===== src/rtl/pulse_width_encoder.sv =====
`default_nettype none
// +--------------------------------------------------------------------------+
// | pulse_width_encoder                                                      |
// | Three-stage intensity-to-pulse-width lookup with phase alignment and     |
// | per-burst transducer indexing.                                           |
// | Option: PULSE_WIDTH_ENCODER_FULL_SCALE_BYPASS_EN forces width 256 for    |
// | full-scale intensity.                                                    |
// | Revision: 1.0                                                            |
// +--------------------------------------------------------------------------+
module pulse_width_encoder #(
  parameter int DEPTH = 249
) (
  input  logic        CLK,
  input  logic        RST_N,
  input  logic        DIN_VALID,
  input  logic [15:0] INTENSITY_IN,
  input  logic [7:0]  PHASE_IN,
  output logic [15:0] TABLE_ADDR,
  input  logic [8:0]  TABLE_DATA,
  output logic [8:0]  PULSE_WIDTH_OUT,
  output logic [7:0]  PHASE_OUT,
  output logic        DOUT_VALID,
  output logic [7:0]  DOUT_IDX,
  output logic        DONE
);

  localparam logic [7:0] c_last_idx = 8'(DEPTH - 1);

  logic       r_valid1;
  logic [7:0] r_phase1;
  logic       r_valid2;
  logic [7:0] r_phase2;
  logic [8:0] r_data2;
  logic [7:0] r_idx;
  logic [8:0] w_pw;

`ifdef PULSE_WIDTH_ENCODER_FULL_SCALE_BYPASS_EN
  localparam logic [15:0] c_full_scale = 16'd65025;
  logic r_full1;
  logic r_full2;

  always_ff @(posedge CLK or negedge RST_N) begin
    if (!RST_N) begin
      r_full1 <= 1'b0;
      r_full2 <= 1'b0;
    end else begin
      if (DIN_VALID) r_full1 <= (INTENSITY_IN >= c_full_scale);
      if (r_valid1)  r_full2 <= r_full1;
    end
  end

  assign w_pw = r_full2 ? 9'd256 : r_data2;
`else
  assign w_pw = r_data2;
`endif

  // Stage 1: the registered intensity is the table address; it only moves on valid input.
  always_ff @(posedge CLK or negedge RST_N) begin
    if (!RST_N) begin
      r_valid1   <= 1'b0;
      r_phase1   <= 8'd0;
      TABLE_ADDR <= 16'd0;
    end else begin
      r_valid1 <= DIN_VALID;
      if (DIN_VALID) begin
        TABLE_ADDR <= INTENSITY_IN;
        r_phase1   <= PHASE_IN;
      end
    end
  end

  // Stage 2: table read data returns one cycle after the address.
  always_ff @(posedge CLK or negedge RST_N) begin
    if (!RST_N) begin
      r_valid2 <= 1'b0;
      r_phase2 <= 8'd0;
      r_data2  <= 9'd0;
    end else begin
      r_valid2 <= r_valid1;
      if (r_valid1) begin
        r_data2  <= TABLE_DATA;
        r_phase2 <= r_phase1;
      end
    end
  end

  // Stage 3: outputs hold their last values between valid samples.
  always_ff @(posedge CLK or negedge RST_N) begin
    if (!RST_N) begin
      DOUT_VALID      <= 1'b0;
      DONE            <= 1'b0;
      PULSE_WIDTH_OUT <= 9'd0;
      PHASE_OUT       <= 8'd0;
      DOUT_IDX        <= 8'd0;
      r_idx           <= 8'd0;
    end else begin
      DOUT_VALID <= r_valid2;
      DONE       <= r_valid2 && (r_idx == c_last_idx);
      if (r_valid2) begin
        PULSE_WIDTH_OUT <= w_pw;
        PHASE_OUT       <= r_phase2;
        DOUT_IDX        <= r_idx;
        r_idx           <= (r_idx == c_last_idx) ? 8'd0 : r_idx + 8'd1;
      end
    end
  end

endmodule
`default_nettype wire


===== config.mk =====
export PLATFORM = asap7
export DESIGN_NAME = pulse_width_encoder
export DESIGN_NICKNAME = d
export VERILOG_FILES = /design/src/rtl/pulse_width_encoder.sv
export SDC_FILE = /design/constraint.sdc
export NUM_CORES = 1
export LEC_CHECK = 0
export ABC_CLOCK_PERIOD_IN_PS = 440
export BUFFER_PORTS_ARGS = -buffer_cell BUFx2_ASAP7_75t_R
export CAP_MARGIN = 20
export CELL_PAD_IN_SITES_DETAIL_PLACEMENT = 2
export CELL_PAD_IN_SITES_GLOBAL_PLACEMENT = 2
export CORE_AREA = 3 3 14.6 14.8
export CORNER = WC
export CTS_CLUSTER_SIZE = 8
export DETAILED_ROUTE_END_ITERATION = 6
export DIE_AREA = 0 0 17.6 17.8
export GPL_ROUTABILITY_DRIVEN = 0
export PLACE_DENSITY_LB_ADDON = 0.1
export SYNTH_ARGS = -nofsm -noshare
export SYNTH_HDL_FRONTEND = slang
export SYNTH_SLANG_ARGS = --single-unit

===== constraint.sdc =====
# times in ps, capacitances in fF
create_clock -name CLK -period 440 [get_ports CLK]
set_input_delay 88 -clock CLK [delete_from_list [all_inputs] [get_ports CLK]]
set_output_delay 88 -clock CLK [all_outputs]
set_load 2 [all_outputs]

==> summary.txt, run 1 <==
Critical path
  • Critical path capture point type: register
  • Category of the most critical setup path: reg2reg
  • Register-to-register path setup slack: 83 ps
  • Critical-path maximum fanout: 27
  • Type of element launching the critical path: register
  • Critical-path cell list: BUFx2 > XOR2x2 > AND2x2
  • Required time reported for the critical path endpoint: 506 ps
  • Largest stage delay, worst path: approximately 130 ps
  • Data arrival, critical path: 423 ps
  • Combined buffer and inverter count along the critical path: 1
  • Crit path max-delay family: flip-flops
  • Critical path's slowest cell: DFFASRHQNx1_ASAP7_75t_R

Clocking
  • Buffers from clock root to sink, at most: 2
  • CTS Sinks: 78
  • Clock edge transition at the registers on the reported setup and hold paths: 35 ps
  • Clock tree from TritonCTS: done
  • Insertion delay of the later-clocked pin in the worst-skew pair: 92 ps
  • Number of CTS-inserted buffers: 9
  • H-tree levels: 3
  • Clock Tree Root: BUFx4_ASAP7_75t_R

Die
  • Area of the die: around 310 um2
  • Core area: 131 um2
  • Starting density of the core: 37.2%
  • Die height: around 18 um
  • Horizontal die dimension: 17.6 um
  • Ports placed on the boundary: between 70 and 80
  • Number of placement rows: 42

Drt
  • M4 routed wirelength: around 170 um
  • Total routed wire length on the M2 layer: 360 um
  • Post-DR wirelength/cell: 1.92 um
  • Number of DRC markers in iteration 0: 89
  • Final wirelength: 1.08 mm
  • Vias after detailed routing: 3,063
  • First-pass DRT Iterations: 4
  • M3 WL: 461 um
  • Vias per inst: 5.46
  • Count of antenna-violating nets left after detailed routing: 0
  • Residual DRC count: 0

Layout
  • Number of fill cells: 854
  • Core Util, Final: between 40% and 50%
  • Ratio of cells with drive above 1 in the final layout: 33.1%
  • Commonest cells after routing, fill and taps aside: BUFx2_ASAP7_75t_R, DFFASRHQNx1_ASAP7_75t_R, TIEHIx1_ASAP7_75t_R
  • Net count reported at finish: 509
  • Final instance count without filler cells: 561
  • Area added between synthesis and finish: 25.9%
  • Most common cell after layout, fill and taps aside: BUFx2_ASAP7_75t_R
  • Post-route cell area: 61.4 um2
  • Number of antenna repair diodes: 0

Timing
  • Max Clock Skew: around 6 ps
  • Setup violation total in the final timing report: 0
  • Number of slew-limit violations in the final report: 0
  • Post-route clock period utilization: about four fifths
  • Smallest hold slack: about 20 ps
  • Final min period: 357 ps
  • Slew @ Worst Pin: 175 ps
  • Setup total negative slack: 0 ps
  • Maximum clock frequency: 2800 MHz
  • Final hold viol count: 0
  • RSZ-0062 raised after global routing: false
  • Final worst slack: 83.0 ps
  • Worst max-slew margin expressed relative to the limit: 45.3%

Logic synthesis
  • Sequential fraction of the synthesis area: 60.6%
  • Average footprint of a synthesized cell: about 0.16 um2
  • Cell count after synthesis: 313
  • Synth cell types: 25
  • Cell area after synthesis: about 49 um2
  • Seq cells post-synth: 78
  • Synth Warn #: 1

Power
  • Leakage power: 499 nW
  • Cell area power density: 6540 nW/um2
  • Overall power of the completed layout: 0.402 mW
  • Worst-case vdd ir drop: 1.78 mV

Min path
  • Hold WC Path Type: in2reg

Place
  • Post-place setup slack: 81.6 ps
  • Placed cell area: ~60 um2
  • Detail Placement HPWL: 845 um
  • DP Cell Count: 545
  • Buffers on Ports: a little under 80

GRT
  • Largest net degree at the start of global routing: 32
  • Vias in the first global route: 3,145
  • Overflow left after global routing: 0
  • Wire length of the first global-routing pass: 1.70 mm
  • GRT Util Overall: 4.35%

Run
  • Max Cap Viol: 0

Outcome
  • Result of the run: finished, final reports clean
==> cell type report <==
cell class                 count  area [um2]  share of cell area (%)
tap                           84        2.45                    3.99
clock buffer                  15        1.62                    2.63
inverter                      60        2.64                    4.30
timing repair buffer          87        6.43                    10.5
sequential                    78        29.6                    48.1
multi-input combinational    159        15.3                    24.9
tie                           78        3.41                    5.55
==> worst register-to-register path: stages, from the launching register on <==
cell	delay, ps
DFFASRHQNx1_ASAP7_75t_R	129
BUFx2_ASAP7_75t_R	103
XOR2x2_ASAP7_75t_R	72
AND2x2_ASAP7_75t_R	29
==> path summary, 6_finish.rpt <==
check                              startpoint          end  cells past startpoint
worst max-delay path                 r_valid2     r_idx[0]                      3
worst min-delay path            TABLE_DATA[2]   r_data2[2]                      2
worst max register to register       r_valid2     r_idx[0]                      3
worst min register to register    r_phase1[2]  r_phase2[2]                      1
max in group asynchronous               RST_N  r_phase2[2]                      3
min in group asynchronous               RST_N     r_idx[4]                      2
==> cells by family after synthesis <==
group | count (synthesis) | synth area share (%)
other cells | 1 | 0.0897
compound gates | 75 | 15.5
simple gates | 81 | 14.9
xor+xnor | 3 | 1.02
flops | 78 | 60.6
buf+inv | 75 | 7.89
==> power breakdown <==
part | switching, mW | leakage (nW) | total (mW) | internal [mW]
Clock | 0.0517 | 27.1 | 0.102 | 0.0505
Sequential | 0.0239 | 191 | 0.194 | 0.170
Combinational | 0.0505 | 281 | 0.105 | 0.0541
==> metal layers <==
metal  share of wire [%]  track usage, %  up-vias
M5                   7.4            2.65        2
M7                     0               0        -
M1                     -               -     1199
M4                    16            3.87       58
M6                     0               0        0
M3                    43            7.41      130
M2                    33            7.88     1674
==> registers in the layout (all words and copies together), names as in the netlist <==
| register | cells |
|---|---|
| TABLE_ADDR | 16 |
| PULSE_WIDTH_OUT | 9 |
| r_data2 | 9 |
| DOUT_IDX | 8 |
| PHASE_OUT | 8 |
| r_idx | 8 |
| r_phase1 | 8 |
| r_phase2 | 8 |
| DONE | 1 |
| DOUT_VALID | 1 |
| r_valid1 | 1 |
| r_valid2 | 1 |
==> what timing repair did <==
item                      CTS  global route
hold endpoints to repair    0             3
setup buffers               0             0
hold buffers                0             1
resized for setup           0             0
==> synthesized netlist by cell type <==
cell type	number	area [um2]
TIEHIx1_ASAP7_75t_R	1	0.0437
OR4x1_ASAP7_75t_R	1	0.102
AND3x1_ASAP7_75t_R	1	0.0875
OR2x2_ASAP7_75t_R	1	0.0875
DFFASRHQNx1_ASAP7_75t_R	78	29.6
OA21x2_ASAP7_75t_R	29	2.96
INVx1_ASAP7_75t_R	60	2.62
AOI21x1_ASAP7_75t_R	8	0.933
BUFx2_ASAP7_75t_R	12	0.875
XOR2x2_ASAP7_75t_R	1	0.160
NAND3x1_ASAP7_75t_R	1	0.160
BUFx3_ASAP7_75t_R	1	0.0875
NAND2x1_ASAP7_75t_R	27	2.36
BUFx6f_ASAP7_75t_R	1	0.146
OR5x1_ASAP7_75t_R	2	0.233
AO21x1_ASAP7_75t_R	33	2.89
OR4x2_ASAP7_75t_R	1	0.117
NOR2x1_ASAP7_75t_R	23	2.01
OA31x2_ASAP7_75t_R	2	0.437
XNOR2x1_ASAP7_75t_R	1	0.175
OR3x1_ASAP7_75t_R	4	0.350
AND2x2_ASAP7_75t_R	20	1.75
BUFx4f_ASAP7_75t_R	1	0.117
OAI21x1_ASAP7_75t_R	3	0.350
XNOR2x2_ASAP7_75t_R	1	0.160
Power figures use the tool's default switching activity.
==> inputs of run 2 (changes only) <==
- ABC_CLOCK_PERIOD_IN_PS: 440 -> 310
- CORE_AREA: 3 3 14.6 14.8 -> 3 3 15.3 15.5
- DIE_AREA: 0 0 17.6 17.8 -> 0 0 18.3 18.5
- clock period: 440 -> 310 ps (I/O delays scaled with it)
==> run 2 against run 1 <==
The flow now finishes with violations (setup timing). Clock power rose by 50%. Hold slack worse by 8.0 ps. Cell area is 16% higher. Setup slack got worse by 88 ps. Via count rose by 16%. Combinational power up 120%. Cell count is 21% higher.
==> summary.txt, run 2 (synthesis results as in run 1) <==
GRT
  • Overflow left after global routing: 0
  • GRT Util Overall: between 4 and 5%
  • Wire length of the first global-routing pass: approximately 2.0 mm
  • Vias in the first global route: 3,755
  • Largest net degree at the start of global routing: 22

Timing
  • Final min period: about 310 ps
  • Number of slew-limit violations in the final report: 0
  • RSZ-0062 raised after global routing: true
  • Final worst slack: -4.63 ps
  • Smallest hold slack: between 10 and 15 ps
  • Post-route clock period utilization: 101%
  • Slew @ Worst Pin: 114 ps
  • Worst max-slew margin expressed relative to the limit: 64.5%
  • Maximum clock frequency: 3180 MHz
  • Final hold viol count: 0
  • Setup violation total in the final timing report: 3
  • Max Clock Skew: 5.47 ps

Critical path
  • Launch point of the worst path: TABLE_ADDR[13]
  • Critical-path maximum fanout: 2
  • Number of cells traversed by the worst register-to-register path: 3
  • Register-to-register path setup slack: -4 ps
  • Crit path max-delay family: flip-flops
  • Reg2Reg Launch Point: r_valid2
  • Critical path's slowest cell: DFFASRHQNx1_ASAP7_75t_R
  • Largest stage delay, worst path: 102 ps
  • Termination of the worst setup path: TABLE_ADDR[13]
  • Critical-path cell list: INVx1 > BUFx3
  • Required time reported for the critical path endpoint: approximately 250 ps
  • Count of cell instances traversed by the critical path: 2
  • Category of the most critical setup path: reg2out
  • Critical path capture point type: output pin
  • Critical R2R Capture: r_idx[6]
  • Data arrival, critical path: 253 ps
  • Combined buffer and inverter count along the critical path: 2
  • Type of element launching the critical path: register

Die
  • Area of the die: 339 um2
  • Horizontal die dimension: 18.3 um
  • Die height: 18.5 um
  • Core area: around 150 um2
  • Starting density of the core: ~33%
  • Ports placed on the boundary: 79
  • Number of placement rows: between 40 and 50

Drt
  • First-pass DRT Iterations: 3
  • Post-DR wirelength/cell: 1.86 um
  • Final wirelength: between 1 and 1.5 mm
  • Residual DRC count: 0
  • Count of antenna-violating nets left after detailed routing: 0
  • Vias per inst: 5.25
  • Vias after detailed routing: 3,567
  • Number of DRC markers in iteration 0: 55

Layout
  • Multi-input combinational cell area: 15.3 um2
  • Flip-flop count of the largest register, all copies and words added: 16
  • Regs by FF count: TABLE_ADDR (16), PULSE_WIDTH_OUT (9), r_data2 (9)
  • Net count reported at finish: 623
  • Number of fill cells: 1,046
  • Register with the highest flop count: TABLE_ADDR
  • Area added between synthesis and finish: 46.5%
  • Number of antenna repair diodes: 0
  • Ratio of cells with drive above 1 in the final layout: 46.3%
  • Commonest cells after routing, fill and taps aside: BUFx2_ASAP7_75t_R, DFFASRHQNx1_ASAP7_75t_R, TIEHIx1_ASAP7_75t_R
  • Most common cell after layout, fill and taps aside: BUFx2_ASAP7_75t_R
  • Post-route cell area: 71.5 um2
  • Sequential cell area: around 30 um2

Clocking
  • Number of CTS-inserted buffers: 9
  • Clock Tree Root: BUFx4_ASAP7_75t_R
  • Buffers from clock root to sink, at most: 2
  • Clock edge transition at the registers on the reported setup and hold paths: between 30 and 40 ps
  • CTS Sinks: 78
  • Clock tree from TritonCTS: done
  • H-tree levels: 3
  • Insertion delay of the later-clocked pin in the worst-skew pair: around 92 ps

Place
  • Placed cell area: 61.7 um2
  • Buffers on Ports: 78
  • Detail Placement HPWL: 893 um

Outcome
  • Result of the run: complete, but fails checks
  • Violated checks: setup timing

Min path
  • Hold WC Path Type: in2reg

Power
  • Cell area power density: roughly 9000 nW/um2
  • Worst-case vdd ir drop: 2.23 mV
  • Leakage power: about 660 nW

Run
  • Max Cap Viol: 0
==> run 2: per-stage QoR <==
stage / instances / power [mW] / utilization, % / setup TNS, ps / setup WS (ps)
2_1_floorplan: 390 / 0.389 / - / -2.01 / -2.01
6_report: 680 / 0.642 / 48.0 / -11.5 / -4.63
5_1_grt: 680 / 0.672 / 48.0 / -446 / -21.1
3_3_place_gp: 569 / 0.450 / 41.4 / -0.878 / -0.878
4_1_cts: 656 / 0.634 / 46.6 / -33.6 / -6.07
3_5_place_dp: 569 / 0.453 / 41.4 / -29.5 / -4.08
==> run 2: routing by layer <==
layer | track usage [%] | part of all wire, % | routed length, um | up-vias
M4 | 3.35 | 12 | 151 | 54
M2 | 8.14 | 35 | 442 | 1953
M5 | 2.32 | 5.8 | 73 | 0
M7 | 0 | 0 | 0 | -
M1 | - | - | - | 1426
M6 | 0 | 0 | 0 | 0
M3 | 9.16 | 47 | 595 | 134
==> run 2: report_power, final <==
part           internal (mW)  leakage (nW)  total (mW)  switching (mW)
logic                  0.125           434       0.226           0.101
clock network         0.0791          29.9       0.153          0.0739
registers              0.242           191       0.263          0.0214
==> run 2: area by class of cell <==
class / count / area share [%]
Tap cell: 90 / 3.67
Clock buffer: 14 / 2.41
Multi-Input combinational cell: 159 / 21.4
Tie cell: 78 / 4.77
Timing Repair Buffer: 201 / 22.6
Inverter: 60 / 3.75
Sequential cell: 78 / 41.4
==> run 2: what timing repair did <==
item                       CTS  global route
hold endpoints to repair    48             0
hold buffers                34             0
gates resized for setup     37            17
setup endpoints to repair   55            65
pin swaps                    0             0
setup buffers               39            24
==> run 2: worst min path at each step <==
stage	start	endpoint	slack [ps]	cells after the start
2_1_floorplan	RST_N	DONE	34	0
5_1_grt	INTENSITY_IN[4]	TABLE_ADDR[4]	6	4
3_3_place_gp	RST_N	r_idx[5]	77	1
4_1_cts	DIN_VALID	TABLE_ADDR[13]	6	2
3_5_place_dp	RST_N	r_idx[5]	77	1
6_report	DIN_VALID	TABLE_ADDR[13]	12	2
==> inputs of run 3 (changes only) <==
- PLACE_DENSITY: default -> 0.71
- PLACE_DENSITY_LB_ADDON: 0.1 -> default
- SKIP_LAST_GASP: default -> 1
==> run 3 against run 2 <==
The run still ends with setup timing unresolved. Setup slack worse by 13 ps. Critical path depth up 2. Power down 1.4%. Cell area down 1.6%. Via count down 0.20%. Sequential power about the same. Maximum frequency down 3.9%. Clock power down 3%. Cell count down 1.5%.
==> summary.txt, run 3 (synthesis results as in run 1) <==
Layout
  • Area added between synthesis and finish: 44.2%
  • Commonest cells after routing, fill and taps aside: BUFx2_ASAP7_75t_R, DFFASRHQNx1_ASAP7_75t_R, TIEHIx1_ASAP7_75t_R
  • Number of antenna repair diodes: 0
  • Regs by FF count: TABLE_ADDR (16), PULSE_WIDTH_OUT (9), r_data2 (9)
  • Net count reported at finish: between 600 and 700
  • Register with the highest flop count: TABLE_ADDR
  • Core Util, Final: approximately 47%
  • Ratio of cells with drive above 1 in the final layout: between 40% and 50%
  • Multi-input combinational cell area: 15.3 um2
  • Flip-flop count of the largest register, all copies and words added: 16
  • Sequential cell area: about 30 um2
  • Most common cell after layout, fill and taps aside: BUFx2_ASAP7_75t_R
  • Number of fill cells: between 1k and 1.5k

Critical path
  • Required time reported for the critical path endpoint: 379 ps
  • Category of the most critical setup path: reg2reg
  • Reg2Reg Launch Point: r_valid2
  • Critical R2R Capture: r_idx[6]
  • Critical path's slowest cell: DFFASRHQNx1_ASAP7_75t_R
  • Number of cells traversed by the worst register-to-register path: 4
  • Type of element launching the critical path: register
  • Crit path max-delay family: flip-flops
  • Register-to-register path setup slack: -17 ps
  • Critical-path cell list: BUFx3 > OR5x1 > OAI21x1 > OA31x2
  • Combined buffer and inverter count along the critical path: 1
  • Largest stage delay, worst path: 105 ps
  • Data arrival, critical path: slightly below 400 ps
  • Critical path capture point type: register
  • Critical-path maximum fanout: 4

Clocking
  • Clock tree from TritonCTS: done
  • Buffers from clock root to sink, at most: 2
  • Clock edge transition at the registers on the reported setup and hold paths: 35 ps
  • H-tree levels: 3
  • Clock Tree Root: BUFx4_ASAP7_75t_R
  • CTS Sinks: 78
  • Number of CTS-inserted buffers: 9
  • Insertion delay of the later-clocked pin in the worst-skew pair: 92 ps

Timing
  • Max Clock Skew: roughly 6.2 ps
  • Final worst slack: -17.5 ps
  • Number of slew-limit violations in the final report: 0
  • Final min period: 327 ps
  • Worst max-slew margin expressed relative to the limit: about three fifths
  • Post-route clock period utilization: 106%
  • Setup violation total in the final timing report: 19
  • Slew @ Worst Pin: 122 ps
  • RSZ-0062 raised after global routing: true
  • Final hold viol count: 0
  • Maximum clock frequency: 3050 MHz

Drt
  • Post-DR wirelength/cell: 1.88 um
  • Final wirelength: 1.26 mm
  • Count of antenna-violating nets left after detailed routing: 0
  • Vias after detailed routing: around 3.6k
  • Vias per inst: 5.31
  • Residual DRC count: 0
  • Number of DRC markers in iteration 0: 37
  • First-pass DRT Iterations: 2

Outcome
  • Violated checks: setup timing
  • Result of the run: complete, but fails checks

GRT
  • GRT Util Overall: 4.51%
  • Largest net degree at the start of global routing: 33
  • Vias in the first global route: roughly 3.6k
  • Wire length of the first global-routing pass: just under 2 mm
  • Overflow left after global routing: 0

Die
  • Starting density of the core: 32.8%
  • Ports placed on the boundary: 79
  • Area of the die: 339 um2
  • Number of placement rows: 45
  • Core area: 149 um2
  • Horizontal die dimension: 18.3 um
  • Die height: 18.5 um

Place
  • Detail Placement HPWL: between 800 and 900 um
  • Post-place setup slack: -16.7 ps
  • Buffers on Ports: 78

Power
  • Worst-case vdd ir drop: 2.19 mV
  • Cell area power density: 9010 nW/um2
  • Leakage power: 633 nW

Min path
  • Hold WC Path Type: in2async

Run
  • Max Cap Viol: 0
-- run 3: changes by cell type in the layout (fill, tap and decap cells not counted), sizes merged --
cell / delta
BUF: -10
-- run 3: worst max path at each step --
stage                  start        to  cells after the start
floorplan           r_idx[3]  r_idx[6]                      3
global placement    r_valid2  r_idx[2]                      3
detailed placement  r_valid2  r_idx[2]                      3
CTS                 r_valid2  r_idx[6]                      4
global route        r_valid2  r_idx[6]                      4
finish              r_valid2  r_idx[6]                      4
-- run 3: final cells by class --
class / instances / area share [%]
sequential: 78 / 42.0
multi-input combinational: 159 / 21.8
timing repair buffer: 190 / 21.4
tie: 78 / 4.85
inverter: 60 / 3.79
tap: 90 / 3.73
clock buffer: 15 / 2.40
-- run 3: report_power, final --
part	switching [mW]	internal (mW)
registers	0.0224	0.242
clock network	0.0738	0.0755
logic	0.0990	0.120
-- run 3: what timing repair did --
item	4_1_cts	5_1_grt
setup buffers	30	25
hold buffers	33	0
pin swaps	0	3
gates resized for setup	23	23
endpoints found under the hold margin	60	0
setup endpoints to repair	39	50
-- run 3: layer usage --
| layer | part of all wire [%] | track usage, % | wire (um) |
|---|---|---|---|
| M2 | 35 | 8.00 | 444 |
| M7 | 0 | 0 | 0 |
| M3 | 47 | 8.82 | 595 |
| M6 | 0 | 0 | 0 |
| M4 | 13 | 3.71 | 161 |
| M5 | 4.5 | 1.63 | 57 |
-- run 3: metrics by stage --
stage	power (mW)	cell area, um2	setup TNS [ps]	std cells	hold WS [ps]
6_report	0.633	70.3	-101	670	8.23
5_1_grt	0.662	70.3	-646	670	3.99
4_1_cts	0.623	68.1	-85.3	645	7.91
2_1_floorplan	0.389	52.2	-2.01	390	33.8
3_3_place_gp	0.449	61.5	-12.8	567	86.8
3_5_place_dp	0.452	61.5	-19.2	567	88.1
